The PDK used here is IHP SG13G2 with a modified .lib file: the timing, capacitance and power values were changed, while the .lef, .gds and wire RC files are unchanged. All results below are for the modified .lib, and differ from what the original PDK gives.

### src/rtl/minisys_pkg.sv
// Shared constants and types for the minisys IF stage.
package minisys_pkg;

  localparam logic [31:0] NOP_INSTR    = '0;
  localparam logic [31:0] RESET_PC_DEF = 32'h0000_0000;

  localparam logic [5:0] OP_REGIMM = 6'b000001;
  localparam logic [5:0] OP_J      = 6'b000010;
  localparam logic [5:0] OP_JAL    = 6'b000011;
  localparam logic [5:0] OP_BEQ    = 6'b000100;
  localparam logic [5:0] OP_BNE    = 6'b000101;
  localparam logic [5:0] OP_BLEZ   = 6'b000110;
  localparam logic [5:0] OP_BGTZ   = 6'b000111;

  // Next-PC source, listed from highest to lowest priority.
  typedef enum logic [2:0] {
    NPC_HOLD,
    NPC_JR,
    NPC_J,
    NPC_FALLBACK,
    NPC_TAKEN,
    NPC_SEQ
  } npc_sel_e;

  // Predicted-taken target: PC+4 plus the sign-extended word offset.
  function automatic logic [31:0] branch_target(input logic [31:0] pc_plus_4,
                                                input logic [15:0] imm);
    return pc_plus_4 + {{14{imm[15]}}, imm, 2'b00};
  endfunction

endpackage

### src/rtl/ifetch_predict_if.sv
// Fetch-side bus: instruction memory, ID redirect feedback and IF/ID latch.
interface ifetch_predict_if;
  logic [31:0] IF_instruction;
  logic        IFBranch;
  logic        id_stall;
  logic        nBranch;
  logic        J;
  logic        JR;
  logic [31:0] rs;
  logic [31:0] PC;
  logic [5:0]  IF_op;
  logic [31:0] ID_instruction;
  logic [31:0] ID_PC_plus_4;

  modport master (
    input  IF_instruction, IFBranch, id_stall, nBranch, J, JR, rs,
    output PC, IF_op, ID_instruction, ID_PC_plus_4
  );

  modport slave (
    output IF_instruction, IFBranch, id_stall, nBranch, J, JR, rs,
    input  PC, IF_op, ID_instruction, ID_PC_plus_4
  );
endinterface

### src/rtl/sat_counter.sv
// Saturating up-counter with asynchronous active-low reset.
module sat_counter #(
  parameter int unsigned W = 16
) (
  input  logic         clock,
  input  logic         reset,
  input  logic         inc,
  output logic [W-1:0] count
);

  // Count up on inc, sticking at all-ones.
  always_ff @(posedge clock or negedge reset) begin
    if (!reset) begin
      count <= '0;
    end else if (inc && (count != '1)) begin
      count <= count + W'(1);
    end
  end

endmodule

### src/rtl/ifetch_predict.sv
// IF stage: PC register, static predict-taken next-PC mux, IF/ID latch
// and branch/mispredict statistics.
module ifetch_predict
  import minisys_pkg::*;
#(
  parameter logic [31:0] RESET_PC = RESET_PC_DEF,
  parameter int unsigned CNT_W    = 16
) (
  input  logic                 clock,
  input  logic                 reset,
  ifetch_predict_if.master     bus,
  output logic [CNT_W-1:0]     branch_count,
  output logic [CNT_W-1:0]     mispredict_count
);

  logic [31:0] pc_q, pc_d;
  logic [31:0] ir_q, ir_d;
  logic [31:0] ip4_q, ip4_d;
  logic [31:0] fb_q, fb_d;
  logic        isb_q, isb_d;
  logic [31:0] pc_plus_4;
  npc_sel_e    sel;
  logic        br_inc;
  logic        mp_inc;

  assign pc_plus_4 = pc_q + 32'd4;

  // Pick the next-PC source by fixed priority.
  always_comb begin
    sel = NPC_SEQ;
    if (bus.id_stall)     sel = NPC_HOLD;
    else if (bus.JR)      sel = NPC_JR;
    else if (bus.J)       sel = NPC_J;
    else if (bus.nBranch) sel = NPC_FALLBACK;
    else if (bus.IFBranch) sel = NPC_TAKEN;
  end

  // Next values for PC, IF/ID latch and prediction state.
  always_comb begin
    pc_d  = pc_q;
    ir_d  = ir_q;
    ip4_d = ip4_q;
    fb_d  = fb_q;
    isb_d = isb_q;
    unique case (sel)
      NPC_HOLD: ;
      NPC_JR: begin
        pc_d  = bus.rs;
        ir_d  = NOP_INSTR;
        ip4_d = '0;
        isb_d = 1'b0;
      end
      NPC_J: begin
        pc_d  = {ip4_q[31:28], ir_q[25:0], 2'b00};
        ir_d  = NOP_INSTR;
        ip4_d = '0;
        isb_d = 1'b0;
      end
      NPC_FALLBACK: begin
        pc_d  = fb_q;
        ir_d  = NOP_INSTR;
        ip4_d = '0;
        isb_d = 1'b0;
      end
      NPC_TAKEN: begin
        pc_d  = branch_target(pc_plus_4, bus.IF_instruction[15:0]);
        fb_d  = pc_plus_4;
        ir_d  = bus.IF_instruction;
        ip4_d = pc_plus_4;
        isb_d = 1'b1;
      end
      default: begin
        pc_d  = pc_plus_4;
        ir_d  = bus.IF_instruction;
        ip4_d = pc_plus_4;
        isb_d = 1'b0;
      end
    endcase
  end

  // PC, IF/ID and fallback registers.
  always_ff @(posedge clock or negedge reset) begin
    if (!reset) begin
      pc_q  <= RESET_PC;
      ir_q  <= NOP_INSTR;
      ip4_q <= '0;
      fb_q  <= '0;
      isb_q <= 1'b0;
    end else begin
      pc_q  <= pc_d;
      ir_q  <= ir_d;
      ip4_q <= ip4_d;
      fb_q  <= fb_d;
      isb_q <= isb_d;
    end
  end

  // A mispredict is only counted when it actually redirects fetch; a
  // concurrent J/JR means the ID instruction is not a branch.
  assign br_inc = isb_q && !bus.id_stall;
  assign mp_inc = (sel == NPC_FALLBACK);

  sat_counter #(.W(CNT_W)) u_branch_cnt (
    .clock (clock),
    .reset (reset),
    .inc   (br_inc),
    .count (branch_count)
  );

  sat_counter #(.W(CNT_W)) u_mispredict_cnt (
    .clock (clock),
    .reset (reset),
    .inc   (mp_inc),
    .count (mispredict_count)
  );

  assign bus.PC             = pc_q;
  assign bus.IF_op          = bus.IF_instruction[31:26];
  assign bus.ID_instruction = ir_q;
  assign bus.ID_PC_plus_4   = ip4_q;

endmodule

### src/flat_wrapper.sv
// flat-port wrapper written by rule: the top's interface ports become plain ports
module ifetch_predict_flat import minisys_pkg::*;
#(
  parameter logic [31:0] RESET_PC = RESET_PC_DEF,
  parameter int unsigned CNT_W    = 16
)
  (clock, reset, branch_count, mispredict_count, bus_IF_instruction, bus_IFBranch, bus_id_stall, bus_nBranch, bus_J, bus_JR, bus_rs, bus_PC, bus_IF_op, bus_ID_instruction, bus_ID_PC_plus_4);
  ifetch_predict_if bus_i ();
  input  logic clock;
  input  logic reset;
  output logic [CNT_W-1:0] branch_count;
  output logic [CNT_W-1:0] mispredict_count;
  input wire logic [$bits(bus_i.IF_instruction)-1:0] bus_IF_instruction;
  input wire logic [$bits(bus_i.IFBranch)-1:0] bus_IFBranch;
  input wire logic [$bits(bus_i.id_stall)-1:0] bus_id_stall;
  input wire logic [$bits(bus_i.nBranch)-1:0] bus_nBranch;
  input wire logic [$bits(bus_i.J)-1:0] bus_J;
  input wire logic [$bits(bus_i.JR)-1:0] bus_JR;
  input wire logic [$bits(bus_i.rs)-1:0] bus_rs;
  output wire logic [$bits(bus_i.PC)-1:0] bus_PC;
  output wire logic [$bits(bus_i.IF_op)-1:0] bus_IF_op;
  output wire logic [$bits(bus_i.ID_instruction)-1:0] bus_ID_instruction;
  output wire logic [$bits(bus_i.ID_PC_plus_4)-1:0] bus_ID_PC_plus_4;
  assign bus_i.IF_instruction = bus_IF_instruction;
  assign bus_i.IFBranch = bus_IFBranch;
  assign bus_i.id_stall = bus_id_stall;
  assign bus_i.nBranch = bus_nBranch;
  assign bus_i.J = bus_J;
  assign bus_i.JR = bus_JR;
  assign bus_i.rs = bus_rs;
  assign bus_PC = bus_i.PC;
  assign bus_IF_op = bus_i.IF_op;
  assign bus_ID_instruction = bus_i.ID_instruction;
  assign bus_ID_PC_plus_4 = bus_i.ID_PC_plus_4;
  ifetch_predict #(.RESET_PC(RESET_PC), .CNT_W(CNT_W)) u_core (.clock(clock), .reset(reset), .bus(bus_i), .branch_count(branch_count), .mispredict_count(mispredict_count));
endmodule
### config.mk
export PLATFORM = ihp-sg13g2
export DESIGN_NAME = ifetch_predict_flat
export DESIGN_NICKNAME = d
export VERILOG_FILES = /design/src/rtl/minisys_pkg.sv /design/src/rtl/ifetch_predict_if.sv /design/src/rtl/sat_counter.sv /design/src/rtl/ifetch_predict.sv /design/src/flat_wrapper.sv
export SDC_FILE = /design/constraint.sdc
export NUM_CORES = 1
export LEC_CHECK = 0
export ABC_CLOCK_PERIOD_IN_PS = 4500
export BUFFER_PORTS_ARGS = -buffer_cell sg13g2_buf_4
export CELL_PAD_IN_SITES_DETAIL_PLACEMENT = 1
export CELL_PAD_IN_SITES_GLOBAL_PLACEMENT = 1
export CORE_UTILIZATION = 48
export DETAILED_ROUTE_END_ITERATION = 12
export LIB_FILES = /design/modified/sg13g2_stdcell_typ_1p20V_25C.lib
export PLACE_DENSITY = 0.95
export SYNTH_ARGS = -nofsm -noshare
export SYNTH_HDL_FRONTEND = slang
export SYNTH_HIERARCHICAL = 1
export SYNTH_SLANG_ARGS = --single-unit
### constraint.sdc
create_clock -name clock -period 4.5 [get_ports clock]
set_input_delay 0.9 -clock clock [delete_from_list [all_inputs] [get_ports clock]]
set_output_delay 0.9 -clock clock [all_outputs]
set_load 0.05 [all_outputs]
### ihp-sg13g2_excerpts/config.mk
# Excerpt of ihp-sg13g2/config.mk
# A value set with ?= is a default, which the design's own settings replace.
export DONT_USE_CELLS += \
sg13g2_lgcp_1 \
sg13g2_sighold \
sg13g2_slgcp_1 \
sg13g2_dfrbp_2
export MIN_ROUTING_LAYER    ?= Metal2
export MAX_ROUTING_LAYER    ?= Metal5
### ihp-sg13g2_excerpts/tech.lef
# Excerpt of ihp-sg13g2/lef/sg13g2_tech.lef
LAYER Metal1
  TYPE ROUTING ;
  DIRECTION HORIZONTAL ;
  PITCH 0.42 ;
  WIDTH 0.16 ;
END Metal1
LAYER Metal2
  TYPE ROUTING ;
  DIRECTION VERTICAL ;
  PITCH 0.48 ;
  WIDTH 0.20 ;
END Metal2
LAYER Metal3
  TYPE ROUTING ;
  DIRECTION HORIZONTAL ;
  PITCH 0.42 ;
  WIDTH 0.20 ;
END Metal3
LAYER Metal4
  TYPE ROUTING ;
  DIRECTION VERTICAL ;
  PITCH 0.48 ;
  WIDTH 0.20 ;
END Metal4
LAYER Metal5
  TYPE ROUTING ;
  DIRECTION HORIZONTAL ;
  PITCH 0.42 ;
  WIDTH 0.20 ;
END Metal5
# Excerpt of ihp-sg13g2/lef/sg13g2_stdcell.lef
SITE CoreSite
  CLASS CORE ;
  SIZE 0.48 BY 3.78 ;
END CoreSite
### ihp-sg13g2_excerpts/setRC.tcl
# Excerpt of ihp-sg13g2/setRC.tcl
# kohm/um and pF/um, for estimates until the routed wires are extracted.
set_layer_rc -layer Metal2 -resistance 2.53519E-03 -capacitance 1.69121E-04
set_layer_rc -layer Metal3 -resistance 1.54329E-03 -capacitance 1.82832E-04
set_layer_rc -layer Metal4 -resistance 6.31424E-04 -capacitance 1.66454E-04
set_layer_rc -layer Metal5 -resistance 6.84051E-04 -capacitance 8.57431E-05
set_wire_rc -signal -resistance 2.07259E-03 -capacitance 1.73072E-04
set_wire_rc -clock -resistance 2.48603E-03 -capacitance 1.44812E-04
### ihp-sg13g2_excerpts/modified/cells.lib
/* modified .lib (not the original values) */
/* An excerpt, not the whole library; the values are the modified ones that the flow read. It holds,
   for a selection of cell families, the type with the most total area after synthesis of run 1.
   Some cells of the worst setup path after layout of run 1 are included. Some of that path's arcs
   have their delay table, with only the index points near the path's slews and loads. Where several
   tables fit an arc's edges, the slowest sets its delay; tables that set no delay on this path are
   left out. Further tables are examples, with their first few index points only. Other cells,
   attributes and tables are omitted. */
/* /design/modified/sg13g2_stdcell_typ_1p20V_25C.lib (modified) */
library (sg13g2_stdcell_typ_1p20V_25C) {
  delay_model : table_lookup;
  capacitive_load_unit (1,pf);
  leakage_power_unit : "1pW";
  time_unit : "1ns";
  voltage_unit : "1V";
  nom_voltage : 1.2;
  power_lut_template (POWER_7x7ds1) {
    variable_1 : input_transition_time;
    variable_2 : total_output_net_capacitance;
  }
  lu_table_template (TIMING_DELAY_7x7ds1) {
    variable_1 : input_net_transition;
    variable_2 : total_output_net_capacitance;
  }
  power_lut_template (passive_POWER_7x1ds1) {
    variable_1 : input_transition_time;
  }
  cell (sg13g2_a221oi_1) {
    area : 14.5152;
    pin (Y) {
      direction : "output";
      function : "!((A1*A2)+(B1*B2)+C1)";
      timing () {
        related_pin : "A1";
        timing_sense : negative_unate;
        timing_type : combinational;
        when : "(A2 * !B1 * !B2 * !C1)";
        cell_fall (TIMING_DELAY_7x7ds1) {
          index_1 ("0.3294, 0.6408");
          index_2 ("0.039, 0.0648");
          values ( \
            "0.439561, 0.575949", \
            "0.573278, 0.735197" \
          );
        }
      }
    }
    pin (A1) {
      direction : "input";
      capacitance : 0.00358953;
    }
    pin (A2) {
      direction : "input";
      capacitance : 0.00363299;
    }
    pin (B1) {
      direction : "input";
      capacitance : 0.00353868;
    }
    pin (B2) {
      direction : "input";
      capacitance : 0.00365491;
    }
    pin (C1) {
      direction : "input";
      capacitance : 0.00345564;
    }
  }
  cell (sg13g2_a22oi_1) {
    area : 10.8486;
    cell_leakage_power : 113.869;
    pin (Y) {
      direction : "output";
      function : "!((A1*A2)+(B1*B2))";
      internal_power () {
        related_pin : "B2";
        rise_power (POWER_7x7ds1) {
          index_1 ("0.0186, 0.0966, 0.174");
          index_2 ("0.001, 0.0234, 0.039");
          values ( \
            "0.00456349, 0.00499441, 0.00497361", \
            "0.00409649, 0.00459565, 0.0047022", \
            "0.00418892, 0.00456142, 0.00454637" \
          );
        }
      }
    }
    pin (A1) {
      direction : "input";
      capacitance : 0.00375537;
    }
    pin (A2) {
      direction : "input";
      capacitance : 0.00374578;
    }
    pin (B1) {
      direction : "input";
      capacitance : 0.00367582;
    }
    pin (B2) {
      direction : "input";
      capacitance : 0.00364862;
    }
  }
  cell (sg13g2_and2_1) {
    area : 9.072;
    cell_leakage_power : 129.353;
    pin (X) {
      direction : "output";
      function : "(A*B)";
      timing () {
        related_pin : "A";
        timing_sense : positive_unate;
        timing_type : combinational;
        cell_rise (TIMING_DELAY_7x7ds1) {
          index_1 ("0.0186, 0.0966, 0.174");
          index_2 ("0.001, 0.0234");
          values ( \
            "0.052375, 0.106715", \
            "0.0778049, 0.132914", \
            "0.0944927, 0.150254" \
          );
        }
      }
    }
    pin (A) {
      direction : "input";
      capacitance : 0.00211032;
    }
    pin (B) {
      direction : "input";
      capacitance : 0.00210498;
    }
  }
  cell (sg13g2_buf_1) {
    area : 7.2576;
    cell_leakage_power : 121.349;
    pin (X) {
      direction : "output";
      function : "A";
      timing () {
        related_pin : "A";
        timing_sense : positive_unate;
        timing_type : combinational;
        cell_fall (TIMING_DELAY_7x7ds1) {
          index_1 ("0.174, 0.3294, 0.6408");
          index_2 ("0.001, 0.0234");
          values ( \
            "0.0737947, 0.114425", \
            "0.0929075, 0.136212", \
            "0.118069, 0.16609" \
          );
        }
      }
    }
    pin (A) {
      direction : "input";
      capacitance : 0.00282924;
    }
  }
  cell (sg13g2_buf_4) {
    area : 14.5152;
    pin (X) {
      direction : "output";
      function : "A";
      timing () {
        related_pin : "A";
        timing_sense : positive_unate;
        timing_type : combinational;
        cell_rise (TIMING_DELAY_7x7ds1) {
          index_1 ("0.0186, 0.0966");
          index_2 ("0.001, 0.0936");
          values ( \
            "0.0496039, 0.10253", \
            "0.0787934, 0.132548" \
          );
        }
      }
    }
    pin (A) {
      direction : "input";
      capacitance : 0.00462769;
    }
  }
  cell (sg13g2_dfrbpq_1) {
    area : 48.9888;
    cell_leakage_power : 306.31;
    pin (Q) {
      direction : "output";
      function : "IQ";
      timing () {
        related_pin : "CLK";
        timing_sense : non_unate;
        timing_type : rising_edge;
        cell_rise (TIMING_DELAY_7x7ds1) {
          index_1 ("0.0186, 0.0966, 0.174");
          index_2 ("0.001, 0.0234");
          values ( \
            "0.106292, 0.150658", \
            "0.13184, 0.176597", \
            "0.149295, 0.19397" \
          );
        }
      }
    }
    pin (CLK) {
      direction : "input";
      capacitance : 0.00254811;
      internal_power () {
        rise_power (passive_POWER_7x1ds1) {
          index_1 ("0.0186, 0.0966, 0.174");
          values ( \
            "0.0167911, 0.016204, 0.0162441" \
          );
        }
      }
    }
    pin (D) {
      direction : "input";
      capacitance : 0.00130605;
    }
    pin (RESET_B) {
      direction : "input";
      capacitance : 0.00467973;
    }
    ff (IQ,IQN) {
      clear : "RESET_B'";
      clocked_on : "CLK";
      next_state : "D";
    }
  }
  cell (sg13g2_inv_1) {
    area : 5.4432;
    cell_leakage_power : 38.432;
    pin (Y) {
      direction : "output";
      function : "!(A)";
      timing () {
        related_pin : "A";
        timing_sense : negative_unate;
        timing_type : combinational;
        cell_rise (TIMING_DELAY_7x7ds1) {
          index_1 ("0.0186, 0.0966, 0.174");
          index_2 ("0.001, 0.0234, 0.039");
          values ( \
            "0.0148066, 0.0611258, 0.0922586", \
            "0.02868, 0.0917129, 0.124086", \
            "0.0356107, 0.115942, 0.152091" \
          );
        }
      }
    }
    pin (A) {
      direction : "input";
      capacitance : 0.00283878;
    }
  }
  cell (sg13g2_mux2_1) {
    area : 18.144;
    cell_leakage_power : 201.998;
    pin (X) {
      direction : "output";
      function : "(!S*A0)+(S*A1)";
      timing () {
        related_pin : "A0";
        timing_sense : positive_unate;
        timing_type : combinational;
        cell_rise (TIMING_DELAY_7x7ds1) {
          index_1 ("0.0186, 0.0966");
          index_2 ("0.001, 0.0234, 0.039");
          values ( \
            "0.068431, 0.1296, 0.168049", \
            "0.0991918, 0.160649, 0.199182" \
          );
        }
      }
    }
    pin (A0) {
      direction : "input";
      capacitance : 0.00344788;
    }
    pin (A1) {
      direction : "input";
      capacitance : 0.00357692;
    }
    pin (S) {
      direction : "input";
      capacitance : 0.00626238;
    }
  }
  cell (sg13g2_nand2_1) {
    area : 7.2576;
    cell_leakage_power : 45.4975;
    pin (Y) {
      direction : "output";
      function : "!(A*B)";
      timing () {
        related_pin : "A";
        timing_sense : negative_unate;
        timing_type : combinational;
        cell_rise (TIMING_DELAY_7x7ds1) {
          index_1 ("0.0186, 0.0966, 0.174");
          index_2 ("0.001, 0.0234");
          values ( \
            "0.0172657, 0.0660138", \
            "0.0332163, 0.0984299", \
            "0.0411763, 0.124114" \
          );
        }
      }
      internal_power () {
        related_pin : "B";
        rise_power (POWER_7x7ds1) {
          index_1 ("0.0186, 0.0966, 0.174");
          index_2 ("0.001, 0.0234, 0.039");
          values ( \
            "0.00241687, 0.00259967, 0.00256909", \
            "0.00222786, 0.00243101, 0.00243744", \
            "0.002372, 0.0023546, 0.00240058" \
          );
        }
      }
    }
    pin (A) {
      direction : "input";
      capacitance : 0.0026262;
    }
    pin (B) {
      direction : "input";
      capacitance : 0.00271009;
    }
  }
  cell (sg13g2_nor2_1) {
    area : 7.2576;
    cell_leakage_power : 91.2159;
    pin (Y) {
      direction : "output";
      function : "!(A+B)";
    }
    pin (A) {
      direction : "input";
      capacitance : 0.00374004;
    }
    pin (B) {
      direction : "input";
      capacitance : 0.00359044;
    }
  }
  cell (sg13g2_nor4_2) {
    area : 21.7728;
    pin (Y) {
      direction : "output";
      function : "!(A+B+C+D)";
      timing () {
        related_pin : "C";
        timing_sense : negative_unate;
        timing_type : combinational;
        cell_rise (TIMING_DELAY_7x7ds1) {
          index_1 ("0.0186, 0.0966");
          index_2 ("0.001, 0.0468");
          values ( \
            "0.109788, 0.439807", \
            "0.138198, 0.471155" \
          );
        }
      }
    }
    pin (A) {
      direction : "input";
      capacitance : 0.00708342;
    }
    pin (B) {
      direction : "input";
      capacitance : 0.00703211;
    }
    pin (C) {
      direction : "input";
      capacitance : 0.00697663;
    }
    pin (D) {
      direction : "input";
      capacitance : 0.00680678;
    }
  }
  cell (sg13g2_o21ai_1) {
    area : 9.072;
    cell_leakage_power : 117.775;
    pin (Y) {
      direction : "output";
      function : "!((A1+A2)*B1)";
      timing () {
        related_pin : "A2";
        timing_sense : negative_unate;
        timing_type : combinational;
        cell_fall (TIMING_DELAY_7x7ds1) {
          index_1 ("0.0966, 0.174, 0.3294");
          index_2 ("0.001, 0.0234");
          values ( \
            "0.0644426, 0.173803", \
            "0.0775294, 0.203582", \
            "0.0930109, 0.251535" \
          );
        }
      }
    }
    pin (A1) {
      direction : "input";
      capacitance : 0.00306811;
    }
    pin (A2) {
      direction : "input";
      capacitance : 0.00303995;
    }
    pin (B1) {
      direction : "input";
      capacitance : 0.00292076;
    }
  }
  cell (sg13g2_or2_1) {
    area : 9.072;
    cell_leakage_power : 58.5964;
    pin (X) {
      direction : "output";
      function : "(A+B)";
      timing () {
        related_pin : "A";
        timing_sense : positive_unate;
        timing_type : combinational;
        cell_rise (TIMING_DELAY_7x7ds1) {
          index_1 ("0.0186, 0.0966, 0.174");
          index_2 ("0.001, 0.0234, 0.039");
          values ( \
            "0.0501664, 0.108883, 0.147539", \
            "0.0832421, 0.142425, 0.181127", \
            "0.104572, 0.164529, 0.203195" \
          );
        }
      }
    }
    pin (A) {
      direction : "input";
      capacitance : 0.00286375;
    }
    pin (B) {
      direction : "input";
      capacitance : 0.00266466;
    }
  }
  cell (sg13g2_xnor2_1) {
    area : 14.5152;
    cell_leakage_power : 140.232;
    pin (Y) {
      direction : "output";
      function : "!(A^B)";
      timing () {
        related_pin : "A";
        timing_sense : non_unate;
        timing_type : combinational;
        cell_rise (TIMING_DELAY_7x7ds1) {
          index_1 ("0.0186, 0.0966");
          index_2 ("0.001, 0.0234");
          values ( \
            "0.0522203, 0.178958", \
            "0.0786603, 0.20984" \
          );
        }
      }
    }
    pin (A) {
      direction : "input";
      capacitance : 0.0069148;
    }
    pin (B) {
      direction : "input";
      capacitance : 0.00625862;
    }
  }
}
# results with the modified .lib
; ---- Word-level counts from Yosys, hierarchy flattened
; Cells that the tools add are included.
[word_totals]
regBits = 161
output_inout_bits = 134
[classes]
addsub = 4
n_reduce_logical = 6
n_eq_ne = 6
mux = 9
[ops]
columns = op, count
row1 = one-hot mux 32 bit (5 select lines), 1
row2 = one-hot mux 32 bit (2 select lines), 2
row3 = "adder 16 x 1 -> 16 bit, second input constant", 2
row4 = "adder 32 x 3 -> 32 bit, second input constant", 1
row5 = adder 32 bit, 1
row6 = "!= test 16 bit, second input constant", 2
row7 = two-way mux 3 bit, 4
row8 = "== test 3 x 2 -> 1 bit, second input constant", 2
row9 = "== test 3 x 1 -> 1 bit, second input constant", 1
row10 = "== test 3 bit, second input constant", 1
row11 = logical AND 1 bit, 3
row12 = zero test 3 bit, 1
row13 = OR reduction 3 bit, 1
row14 = one-hot mux 1 bit (2 select lines), 1
row15 = zero test 1 bit, 1
row16 = two-way mux 1 bit, 1

; ---- Logic depth before layout (Yosys ltp)
; Gate-level depths: netlist of run 1.
[depth]
depth_word = 8
depth_mapped = 17
ltp_nobuf = 11

; ---- Cells and area by module
; The synthesis of run 1 kept the hierarchy.
[by_module_without_submodules]
columns = mod, instances, area_each_um2, cells_each, seq_area_each_um2
row1 = ifetch_predict, 1, 15235.4, 1075, 6319.6
row2 = sat_counter, 2, 1340.8, 71, 783.8

; ---- Least setup slack after synthesis of run 1
; No wires, ideal clock.
[synth_timing]
path_kind = input-to-reg
start = input port bus_IF_instruction[8]
end = register u_core.pc_q[29], in the netlist u_core/bus.PC[29]
path_stages = 12
setup_slack_ns = 1.696
arrival_time_ns = 2.720
path_buffers = 2
required_time_ns = 4.416
path_cell_list = buf_1 a221oi_1 or3_1 nor4_2 nor2_1 a221oi_1 a221oi_1 buf_2 and2_1 a221oi_1 mux2_1 nor2_1
[synth_via]
elab_chain_cells = 2
[synth_rtl]
columns = item, line
row1 = "start, declared", flat_wrapper.sv:13  ; input wire logic [$bits(bus_i.IF_instruction)-1:0] bus_IF_instruction;
row2 = adder 32 bit, minisys_pkg.sv:28  ; return pc_plus_4 + {{14{imm[15]}}, imm, 2'b00};
row3 = one-hot mux 32 bit (5 select lines), ifetch_predict.sv:45  ; unique case (sel)
row4 = "end signal, assigned", ifetch_predict.sv:90  ; pc_q <= pc_d;
row5 = "end, declared", ifetch_predict.sv:16  ; logic [31:0] pc_q, pc_d;
; No other way between the ends.
; A chain may end at the register's enable or synchronous reset.

; ---- Worst setup path in the final report of run 1
[layout_timing]
start = input port bus_IF_instruction[8]
end = register u_core.pc_q[27], in the netlist u_core/bus.PC[27]
; The elaborated chain is that of the path after synthesis.

; ---- Cells and area after synthesis of run 1, for the excerpt's cell types
[synth_cells_by_type]
columns = cell, count, area_um2
row1 = dfrbpq_1, 161, 7887.2
row2 = a22oi_1, 101, 1095.7
row3 = nand2_1, 123, 892.7
row4 = o21ai_1, 96, 870.9
row5 = buf_1, 94, 682.2
row6 = xnor2_1, 44, 638.7
row7 = inv_1, 100, 544.3
row8 = nor2_1, 71, 515.3
row9 = a221oi_1, 35, 508.0
row10 = mux2_1, 20, 362.9
row11 = and2_1, 35, 317.5
row12 = or2_1, 15, 136.1
row13 = nor4_2, 2, 43.5
row14 = buf_4, 2, 29.0
row15 = other types (20), 318, 3392.9
row16 = all cells, 1217, 17917.0

; ---- Cell delays on the worst setup path of the routed design of run 1
; Loads are pin plus wire capacitance. Wire resistance can move a delay away from a plain table lookup.
[layout_path_start]
path_kind = input-to-reg
port_arrival_ns = 0.9000
[layout_arcs]
columns = cell, pins, edge_in_out, input_wire_delay_ns, input_transition_ns, output_load_pF, cell_delay_ns
row1 = buf_4, A to X, rise to rise, 0.0000, 0.0001, 0.0212, 0.0541
row2 = buf_1, A to X, rise to rise, 0.0002, 0.0255, 0.0432, 0.1209
row3 = nor2_1, B to Y, rise to fall, 0.0007, 0.1268, 0.0126, 0.1103
row4 = a21oi_1, A1 to Y, fall to rise, 0.0002, 0.0805, 0.0134, 0.1689
row5 = nor2_1, B to Y, rise to fall, 0.0001, 0.1601, 0.0051, 0.0839
row6 = a221oi_1, A2 to Y, fall to rise, 0.0000, 0.0805, 0.0240, 0.4114
row7 = nor3_1, C to Y, rise to fall, 0.0004, 0.4179, 0.0062, 0.1368
row8 = a221oi_1, B1 to Y, fall to rise, 0.0001, 0.1080, 0.0193, 0.3448
row9 = a221oi_1, A1 to Y, rise to fall, 0.0004, 0.3506, 0.0433, 0.4712
row10 = buf_1, A to X, fall to fall, 0.0004, 0.3811, 0.0230, 0.1403
row11 = a21o_1, A1 to X, fall to fall, 0.0002, 0.0584, 0.0148, 0.1729
row12 = nor4_2, C to Y, fall to rise, 0.0001, 0.0732, 0.0104, 0.1981
row13 = o21ai_1, A2 to Y, rise to fall, 0.0001, 0.1951, 0.0070, 0.1143
row14 = a22oi_1, A2 to Y, fall to rise, 0.0001, 0.0713, 0.0020, 0.1038
[layout_path_end]
arrival_time_ns = 3.5346
required_time_ns = 4.6858
setup_slack_ns = 1.1512

# results with the modified .lib
==> flow_summary.ini, run 1 <==
[timing]
post-route-worst-setup-slack_ns = 1.151
final_max_slew_viol_count = 0
fmax_ghz = 0.2986
setup_viol = 0
finalClockSkew_ns = 0.005503
finalHoldViolCount = 0
hold_slack_ns = 0.2057
drv_fanout = 1
tns_ns = 0
finalCritPeriodShare_pct = 74.42
relSlewSlack_pct = 66.42
rsz0062_at_grt = false
period_needed_ns = 3.349
max_slew.worst_pin.slew_ns = 0.8420

[floorplanning]
num_rows = 50
die_h_um = 228.2
taps = 0
fp.coreArea_sq_um = 36470
start_util_pct = 49.14
die_w_um = 228.2
die-area_sq_um = 52080
io_pins = 205

[global_routing]
use_metal2_pct = 34.31
grt_pass1_wl_mm = 82.17
grt-ovfl-total = 0
gr-usage-metal4_pct = 0.9470
grt.busiest_layer = Metal2
antenna_found_initial = 0
grt_pass1_vias = 10750
grt_use_metal3_pct = 20.98
grt_max_degree = 17
grt_usage_pct = 13.70

[worst_setup_path]
cp.required_ns = 4.69
critPathLaunchType = primary input
crit_path_start = bus_IF_instruction[8]
endpoint_kind = flop
r2r-start = u_core/bus.PC[3]
max_stage_delay_ns = 0.47
worstPathArrival_ns = 3.53
path_cells = buf_4, buf_1, nor2_1, a21oi_1, nor2_1, a221oi_1, nor3_1, a221oi_1, a221oi_1, buf_1, a21o_1, nor4_2, o21ai_1, a22oi_1
path_max_fanout = 8
critPathSlowestCell = a221oi_1
path_class = primary input to flop
crit_top_cell = a221oi_1

[clock_tree]
postCtsSetupRepairBufs = 0
cts_root_buffer = buf_8
cts_buffer_depth = 3
cts_resized = 0
cts_tree = built
cts.reportedPaths.clkPinSlew_ns = 0.02
h-tree-depth = 5
clk_latency_ns = 0.28
cts_made_buffers = 49
ctsHoldBuffers = 0
cts_sinks = 161

[route]
route.detailed.drc = 0
vias = 10660
drt_pass1_iterations = 5
vias_per_cell = 7.188
detail-route-antenna-nets = 0
drtIter0Drc = 843
wl_mm = 53.83
wl_per_cell_um = 36.30

[synth]
ys_top_cells_by_area = dfrbpq_1, a22oi_1, nand2_1
seq_area_frac_synth_pct = 44.02
syn_avg_cell_area_sq_um = 14.73
ys_types = 34
synth_area_sq_um = 17920
yosysTopAreaCellShare_pct = 44.02
yosysWarnings = 6
syn_inst = 1217
yosysTopAreaCell = dfrbpq_1
syn-num-nets = 1288
ys_ff_latch = 161

[cells_and_area]
final_cell_area_sq_um = 22400
antenna_cells = 0
area_growth_pct = 25.02
nNetsFinal = 1555
final_layout_size_suffix_gt1_share_pct = 17.73
stdcell_count = 1483
num-fill-cells = 2411
utilization_pct = 61.43

[place]
portBuffers = 204
dp_cells = 1433
pre_cts_ws_ns = 1.009
gp_congestion = 0.5882
placed_area_sq_um = 20890
hpwl_mm = 41.17

[pwr]
p_leak_nw = 653.5
total_power_mw = 6.994
vdd_drop_max_mv = 4.284
p_per_area_nw_per_um2 = 312.2

[run_status]
violations = fanout limit
status = finished with violations

[worst_hold_path]
hold_class = flop to flop
min_from = u_core/fb_q[29]

[job]
drv_cap = 0
## layout make-up
| cell class | count | area [sq um] | share of cell area, % |
|---|---|---|---|
| sequential | 161 | 7887 | 35.20 |
| inverter | 100 | 544.3 | 2.430 |
| timing repair buffer | 326 | 3847 | 17.17 |
| multi-input combinational | 846 | 8615 | 38.45 |
| clock buffer | 50 | 1511 | 6.746 |
## sequential cells by signal, summed over array words and instances (netlist names)
signal	flops
u_core/bus.ID_PC_plus_4	32
u_core/bus.ID_instruction	32
u_core/bus.PC	32
u_core/fb_q	32
u_core/u_branch_cnt/count	16
u_core/u_mispredict_cnt/count	16
u_core/isb_q	1
## Yosys cell counts (all sizes together)
cell type / n
xnor2: 44
mux2: 23
nor2b: 9
inv: 100
or4: 4
a221oi: 35
nand4: 27
nand2: 123
o21ai: 96
nor2: 74
nand3: 36
and2: 35
nor4: 12
nor3: 31
a21o: 21
a22oi: 101
or2: 15
a21oi: 84
and3: 14
dfrbpq: 161
or3: 2
nand3b: 8
nand2b: 19
buf: 110
and4: 19
xor2: 14
## logic make-up (layout without fill, tap and decap cells)
group / Yosys count / in the layout / share of synthesized area [%]
and+or+nand+nor: 428 / 428 / 21.45
DFF: 161 / 161 / 44.02
muxes: 23 / 23 / 2.360
buffers and inverters: 210 / 476 / 7.919
xor gates and xnor gates: 58 / 58 / 4.699
AOI/OAI and AO/OA: 337 / 337 / 19.55
## layout by cell type (no fill, tap or decap), types with 31 or more instances in the layout
cell and instances:
nand3_1 36, a221oi_1 35, dfrbpq_1 161, nor2_1 71, buf_1 123, xnor2_1 44, buf_8 33, o21ai_1 96
and2_1 35, inv_1 100, a21oi_1 84, nor3_1 31, nand2_1 123, a22oi_1 101, buf_4 204
## path summary, 6_finish.rpt
path                                            endpoint  slack, ns  cells past startpoint
min reg2reg                              u_core/fb_q[29]       0.21                      2
max reg2reg                            u_core/bus.PC[27]       1.23                     12
min                                      u_core/fb_q[29]       0.21                      2
max                                    u_core/bus.PC[27]       1.15                     14
max in group asynchronous               u_core/bus.PC[6]       2.88                      6
min in group asynchronous  u_core/bus.ID_instruction[17]       0.77                      1
## power by group
| part | switching, mW | total, mW | internal [mW] |
|---|---|---|---|
| Combinational | 0.874 | 1.48 | 0.607 |
| Clock | 0.546 | 1.97 | 1.43 |
| Sequential | 0.157 | 3.54 | 3.38 |
| Total | 1.58 | 6.99 | 5.42 |
## critical path, delay by kind of cell
| family | cells | cell delay, ns |
|---|---|---|
| buffers and inverters | 3 | 0.31 |
| AO/OA/AOI/OAI | 7 | 1.77 |
| AND/OR/NAND/NOR | 4 | 0.53 |
## routing by layer
metal	wire, um	share of wire [%]	up-vias
Metal3	23810	44	540
Metal4	3565	6.6	4
Metal5	29	0.054	-
Metal2	26430	49	5172
Metal1	-	-	4944
(Power assumes the default switching activity.)
==> run 2: changes to the inputs <==
--- a/config.mk
+++ b/config.mk
@@ -5,14 +5,15 @@
 export SDC_FILE = /design/constraint.sdc
 export NUM_CORES = 1
 export LEC_CHECK = 0
-export ABC_CLOCK_PERIOD_IN_PS = 4500
+export ABC_AREA = 1
+export ABC_CLOCK_PERIOD_IN_PS = 2730
 export BUFFER_PORTS_ARGS = -buffer_cell sg13g2_buf_4
 export CELL_PAD_IN_SITES_DETAIL_PLACEMENT = 1
 export CELL_PAD_IN_SITES_GLOBAL_PLACEMENT = 1
-export CORE_UTILIZATION = 48
+export CORE_UTILIZATION = 39
 export DETAILED_ROUTE_END_ITERATION = 12
 export LIB_FILES = /design/modified/sg13g2_stdcell_typ_1p20V_25C.lib
-export PLACE_DENSITY = 0.95
+export PLACE_DENSITY = 0.9
 export SYNTH_ARGS = -nofsm -noshare
 export SYNTH_HDL_FRONTEND = slang
 export SYNTH_HIERARCHICAL = 1
==> constraint.sdc (replaced) <==
create_clock -name clock -period 2.73 [get_ports clock]
set_input_delay 0.546 -clock clock [delete_from_list [all_inputs] [get_ports clock]]
set_output_delay 0.546 -clock clock [all_outputs]
set_load 0.05 [all_outputs]
# results with the modified .lib
==> flow_summary.ini, run 2 <==
[cells_and_area]
area_growth_pct = 27.10
antenna_cells = 0
layout_common_cells = nand2_1, buf_4, inv_1
nNetsFinal = 1715
final_common_cell = nand2_1
utilization_pct = 50.67
final_layout_size_suffix_gt1_share_pct = 18.81

[clock_tree]
cts_root_buffer = buf_8
cts.reportedPaths.clkPinSlew_ns = 0.02
ctsHoldBuffers = 0
postCtsSetupRepairBufs = 0
cts_buffer_depth = 3
cts_resized = 0
cts_sinks = 161
cts_tree = built
cts_made_buffers = 49
clk_latency_ns = 0.28
h-tree-depth = 5

[global_routing]
grt_usage_pct = 10.50
grt_max_degree = 17
grt_pass1_wl_mm = 74.91
antenna_found_initial = 0
grt_pass1_vias = 10270
grt-ovfl-total = 0

[floorplanning]
io_pins = 205
num_rows = 55
fp.coreArea_sq_um = 43910
die_w_um = 246.9
die_h_um = 246.9
start_util_pct = 39.87
die-area_sq_um = 60940
taps = 0

[job]
drv_cap = 0

[route]
drt_pass1_iterations = 5
wl_metal4_mm = 1.075
drtIter0Drc = 591
detail-route-antenna-nets = 0
route.detailed.drc = 0
wl_per_cell_um = 29.38
vias_per_cell = 5.951
metal2_length_mm = 26.38
wl_mm = 48.27
dr_wl_metal3_mm = 20.82
vias = 9777

[worst_setup_path]
path_class = flop to flop
reg2reg_to = u_core/bus.PC[31]
rrSetupSlack_ns = 0.23
r2r_cells = 34
critPathSlowestCell = dfrbpq_1
critPathLaunchType = flop
path_max_fanout = 7
cp.required_ns = 2.93
crit_top_cell = inv_2
max_stage_delay_ns = 0.17
r2r-start = u_core/bus.PC[2]
crit_path_start = u_core/bus.PC[2]
crit_buf_inv = 15
worstPathArrival_ns = 2.70
endpoint_kind = flop
crit_family = simple AND/OR/NAND/NOR gates

[pwr]
p_per_area_nw_per_um2 = 495.7
vdd_drop_max_mv = 27.57
p_leak_nw = 932.2

[synth]
ys_ff_latch = 161
yosysWarnings = 6
syn-num-nets = 1418
netlist_top_cells_count = nand2_1, inv_1, dfrbpq_1
syn_inst = 1347
synth_area_sq_um = 17510
yosysTopAreaCell = dfrbpq_1
ys_top_cells_by_area = dfrbpq_1, nand2_1, o21ai_1
yosysMostFrequentCell = nand2_1
seq_area_frac_synth_pct = 45.06
ys_types = 21
yosysTopAreaCellShare_pct = 45.06
syn_avg_cell_area_sq_um = 13.00
synth_ff_type = dfrbpq_1

[timing]
finalHoldViolCount = 0
finalClockSkew_ns = 0.01622
drv_fanout = 1
max_slew.worst_pin.slew_ns = 0.2692
setup_viol = 0
finalCritPeriodShare_pct = 91.54
post-route-worst-setup-slack_ns = 0.2308
period_needed_ns = 2.499
relSlewSlack_pct = 89.26
final_max_slew_viol_count = 0
fmax_ghz = 0.4001

[worst_hold_path]
hold_depth = 1
holdPathEnd = u_core/u_branch_cnt/count[15]
min_from = u_core/u_branch_cnt/count[15]
hold_class = flop to flop

[place]
hpwl_mm = 37.45
gp_congestion = 0.5494
pre_cts_ws_ns = 0.1301
portBuffers = 204

[run_status]
violations = fanout limit
status = finished with violations
## run 2: cell count changes in the layout (fill, tap and decap cells not counted), moves of 34 or more
cell      delta
a21oi_1     -83
nand3_1     +89
a221oi_1    -35
nand2_2     +34
and2_1      -35
nand2_1    +358
inv_1       +81
a22oi_1    -101
nor2_1      -71
## run 2: cells by family (layout without fill, tap and decap cells)
kind of cell	after synthesis	in the layout	share of synthesized area, %
AOI/OAI and AO/OA	144	144	7.774
xor gates and xnor gates	26	26	2.156
buffers and inverters	260	556	9.225
DFF	161	161	45.06
muxes	3	3	0.3109
and+or+nand+nor	753	753	35.48
## run 2: worst max path at each step
stage | end | slack [ns] | cells after the start
after global placement | u_core/bus.PC[31] | 0.26 | 34
after CTS | u_core/bus.PC[31] | 0.08 | 31
after floorplan | u_core/bus.PC[31] | 0.60 | 33
after detailed placement | u_core/bus.PC[31] | 0.13 | 31
after global routing | u_core/bus.PC[31] | -0.002 | 34
final | u_core/bus.PC[31] | 0.23 | 34
## run 2: final cells by class
type / instances / area [sq um]
Inverter: 200 / 1130
Fill cell: 3175 / 21660
Timing Repair Buffer: 306 / 3718
Multi-Input combinational cell: 926 / 8003
Sequential cell: 161 / 7887
Clock buffer: 50 / 1511
## run 2: power by group
part / switching, mW / internal [mW]
sequential: 0.224 / 5.58
clock: 0.893 / 2.35
combinational: 1.14 / 0.844
total: 2.26 / 8.77
## run 2: metrics by stage
step | power, mW | cells | cell area (sq um) | hold slack (ns) | setup TNS (ns)
after floorplan | 6.963 | 1347 | 17510 | 0.1898 | 0
after global placement | 7.715 | 1589 | 20690 | 0.1954 | 0
after detailed placement | 7.792 | 1589 | 20690 | 0.1993 | 0
after CTS | 11.05 | 1639 | 22200 | 0.2046 | 0
after global routing | 11.36 | 1643 | 22250 | 0.2139 | -0.001971
final | 11.03 | 1643 | 22250 | 0.2006 | 0
## run 2: metal layers
layer   vias up  share of wire [%]  GRT usage, %
Metal4        0                2.2        0.1213
Metal3      184                 43         15.92
Metal2     4610                 55         27.15
Metal5        -                  0             0
Metal1     4983                  -             -
==> run 3: changes to the inputs <==
--- a/config.mk
+++ b/config.mk
@@ -16,5 +16,4 @@
 export PLACE_DENSITY = 0.9
 export SYNTH_ARGS = -nofsm -noshare
 export SYNTH_HDL_FRONTEND = slang
-export SYNTH_HIERARCHICAL = 1
 export SYNTH_SLANG_ARGS = --single-unit
# results with the modified .lib
==> flow_summary.ini, run 3 <==
[worst_setup_path]
path_max_fanout = 6
crit_top_cell = nand2_2
worstPathArrival_ns = 2.57
endpoint_kind = flop
path_class = flop to flop
r2r_cells = 39
rrSetupSlack_ns = 0.36
cp.required_ns = 2.92
reg2reg_to = u_core.bus.PC[31]
max_stage_delay_ns = 0.23
critPathLaunchType = flop
r2r-start = u_core.bus.PC[3]
critPathSlowestCell = xnor2_1

[floorplanning]
fp.coreArea_sq_um = 43610
io_pins = 205
taps = 0
die_w_um = 245.0
die_h_um = 245.0
start_util_pct = 39.45
num_rows = 55
die-area_sq_um = 60040

[timing]
final_max_slew_viol_count = 0
finalCritPeriodShare_pct = 86.88
hold_slack_ns = 0.2028
relSlewSlack_pct = 90.34
period_needed_ns = 2.372
tns_ns = 0
max_slew.worst_pin.slew_ns = 0.2423
drv_fanout = 1
finalHoldViolCount = 0
fmax_ghz = 0.4216
rsz0062_at_grt = false
finalClockSkew_ns = 0.02306
setup_viol = 0

[pwr]
p_per_area_nw_per_um2 = 467.5
p_leak_nw = 948.2
vdd_drop_max_mv = 8.236

[place]
dp_cells = 1519
portBuffers = 204
hpwl_mm = 36.53
gp_congestion = 0.5574

[route]
vias = 9069
vias_per_cell = 5.780
wl_mm = 45.05
drtIter0Drc = 438
drt_pass1_iterations = 4
detail-route-antenna-nets = 0
wl_per_cell_um = 28.71
route.detailed.drc = 0

[synth]
yosysWarnings = 1
syn_inst = 1280
synth_area_sq_um = 17210
ys_types = 22
ys_ff_latch = 161
yosysMostFrequentCell = nand2_1
yosysTopAreaCellShare_pct = 45.84
ys_top_cells_by_area = dfrbpq_1, nand2_1, o21ai_1
seq_area_frac_synth_pct = 45.84
netlist_top_cells_count = nand2_1, inv_1, dfrbpq_1
synth_ff_type = dfrbpq_1
syn_avg_cell_area_sq_um = 13.44
yosysTopAreaCell = dfrbpq_1
syn-num-nets = 1351

[clock_tree]
cts_tree = built
cts_sinks = 161
cts_made_buffers = 49
ctsHoldBuffers = 0
cts.reportedPaths.clkPinSlew_ns = 0.02
cts_resized = 0
cts_buffer_depth = 3
cts_root_buffer = buf_8
h-tree-depth = 5
clk_latency_ns = 0.29
postCtsSetupRepairBufs = 0

[job]
drv_cap = 0

[global_routing]
grt_usage_pct = 9.914
grt-ovfl-total = 0
grt_max_degree = 17
grt_pass1_wl_mm = 69.80
grt_pass1_vias = 9748
antenna_found_initial = 0

[worst_hold_path]
min_from = u_core.fb_q[17]
hold_depth = 2
holdPathEnd = u_core.fb_q[17]
hold_class = flop to flop

[run_status]
violations = fanout limit
status = finished with violations

[cells_and_area]
final_layout_size_suffix_gt1_share_pct = 23.33
final_common_cell = nand2_1
antenna_cells = 0
utilization_pct = 50.15
nNetsFinal = 1641
area_growth_pct = 27.11
layout_common_cells = nand2_1, buf_4, inv_1
stdcell_count = 1569
## run 3: cell types whose count changed after synthesis, sizes merged, moves of 2 or more
| cell | delta |
|---|---|
| a21o | +7 |
| xnor2 | +15 |
| or2 | -2 |
| nand3 | -42 |
| nand4 | -9 |
| buf | -5 |
| nand3b | -5 |
| inv | +22 |
| nand2b | -5 |
| nand2 | -55 |
| o21ai | +12 |
## run 3: cell families after synthesis
family / share of synthesized area (%)
AND/OR/NAND/NOR: 31.34
buffers and inverters: 10.06
AO/OA/AOI/OAI: 9.069
flip-flops: 45.84
XOR/XNOR: 3.374
multiplexers: 0.3164
## run 3: layer usage
layer	GRT usage (%)	vias to the layer above	routed length, um
Metal1	-	4702	-
Metal2	24.62	4250	23870
Metal3	15.84	117	20310
Metal4	0.1080	0	869
Metal5	0	-	0
## run 3: worst max path at each step
stage,from,end,slack (ns),cells after the start
finish,u_core.bus.PC[3],u_core.bus.PC[31],0.36,39
detailed placement,bus_IF_instruction[0],u_core.bus.PC[31],0.31,35
global placement,bus_id_stall,u_core.bus.PC[11],0.43,17
CTS,u_core.bus.PC[3],u_core.bus.PC[31],0.37,39
floorplan,u_core.bus.PC[2],u_core.bus.PC[31],0.68,38
global route,u_core.bus.PC[3],u_core.bus.PC[31],0.16,40
## run 3: power breakdown
part / switching (mW) / internal (mW)
Combinational: 0.826 / 0.633
Sequential: 0.165 / 5.39
Clock: 0.862 / 2.35
Total: 1.85 / 8.37
## run 3: layout make-up
| type | instances | area [sq um] |
|---|---|---|
| sequential | 161 | 7887 |
| clock buffer | 50 | 1511 |
| multi-input combinational | 842 | 7588 |
| timing repair buffer | 294 | 3614 |
| inverter | 222 | 1270 |
| fill | 3108 | 21740 |
## run 3: worst max-delay path: cells and delay by family (launching register included)
| family | cells | cell delay (ns) |
|---|---|---|
| compound gates | 1 | 0.12 |
| flops | 1 | 0.16 |
| buf+inv | 16 | 0.45 |
| simple gates | 21 | 1.31 |
| xor+xnor | 1 | 0.23 |
## run 3: per-stage QoR
stage	setup WS (ns)	instance area (sq um)	total power [mW]
6_report	0.3583	21870	10.22
4_1_cts	0.3712	21870	10.27
3_5_place_dp	0.3126	20360	7.040
5_1_grt	0.1575	21870	10.54
2_1_floorplan	0.6819	17210	6.447
3_3_place_gp	0.4259	20360	6.986
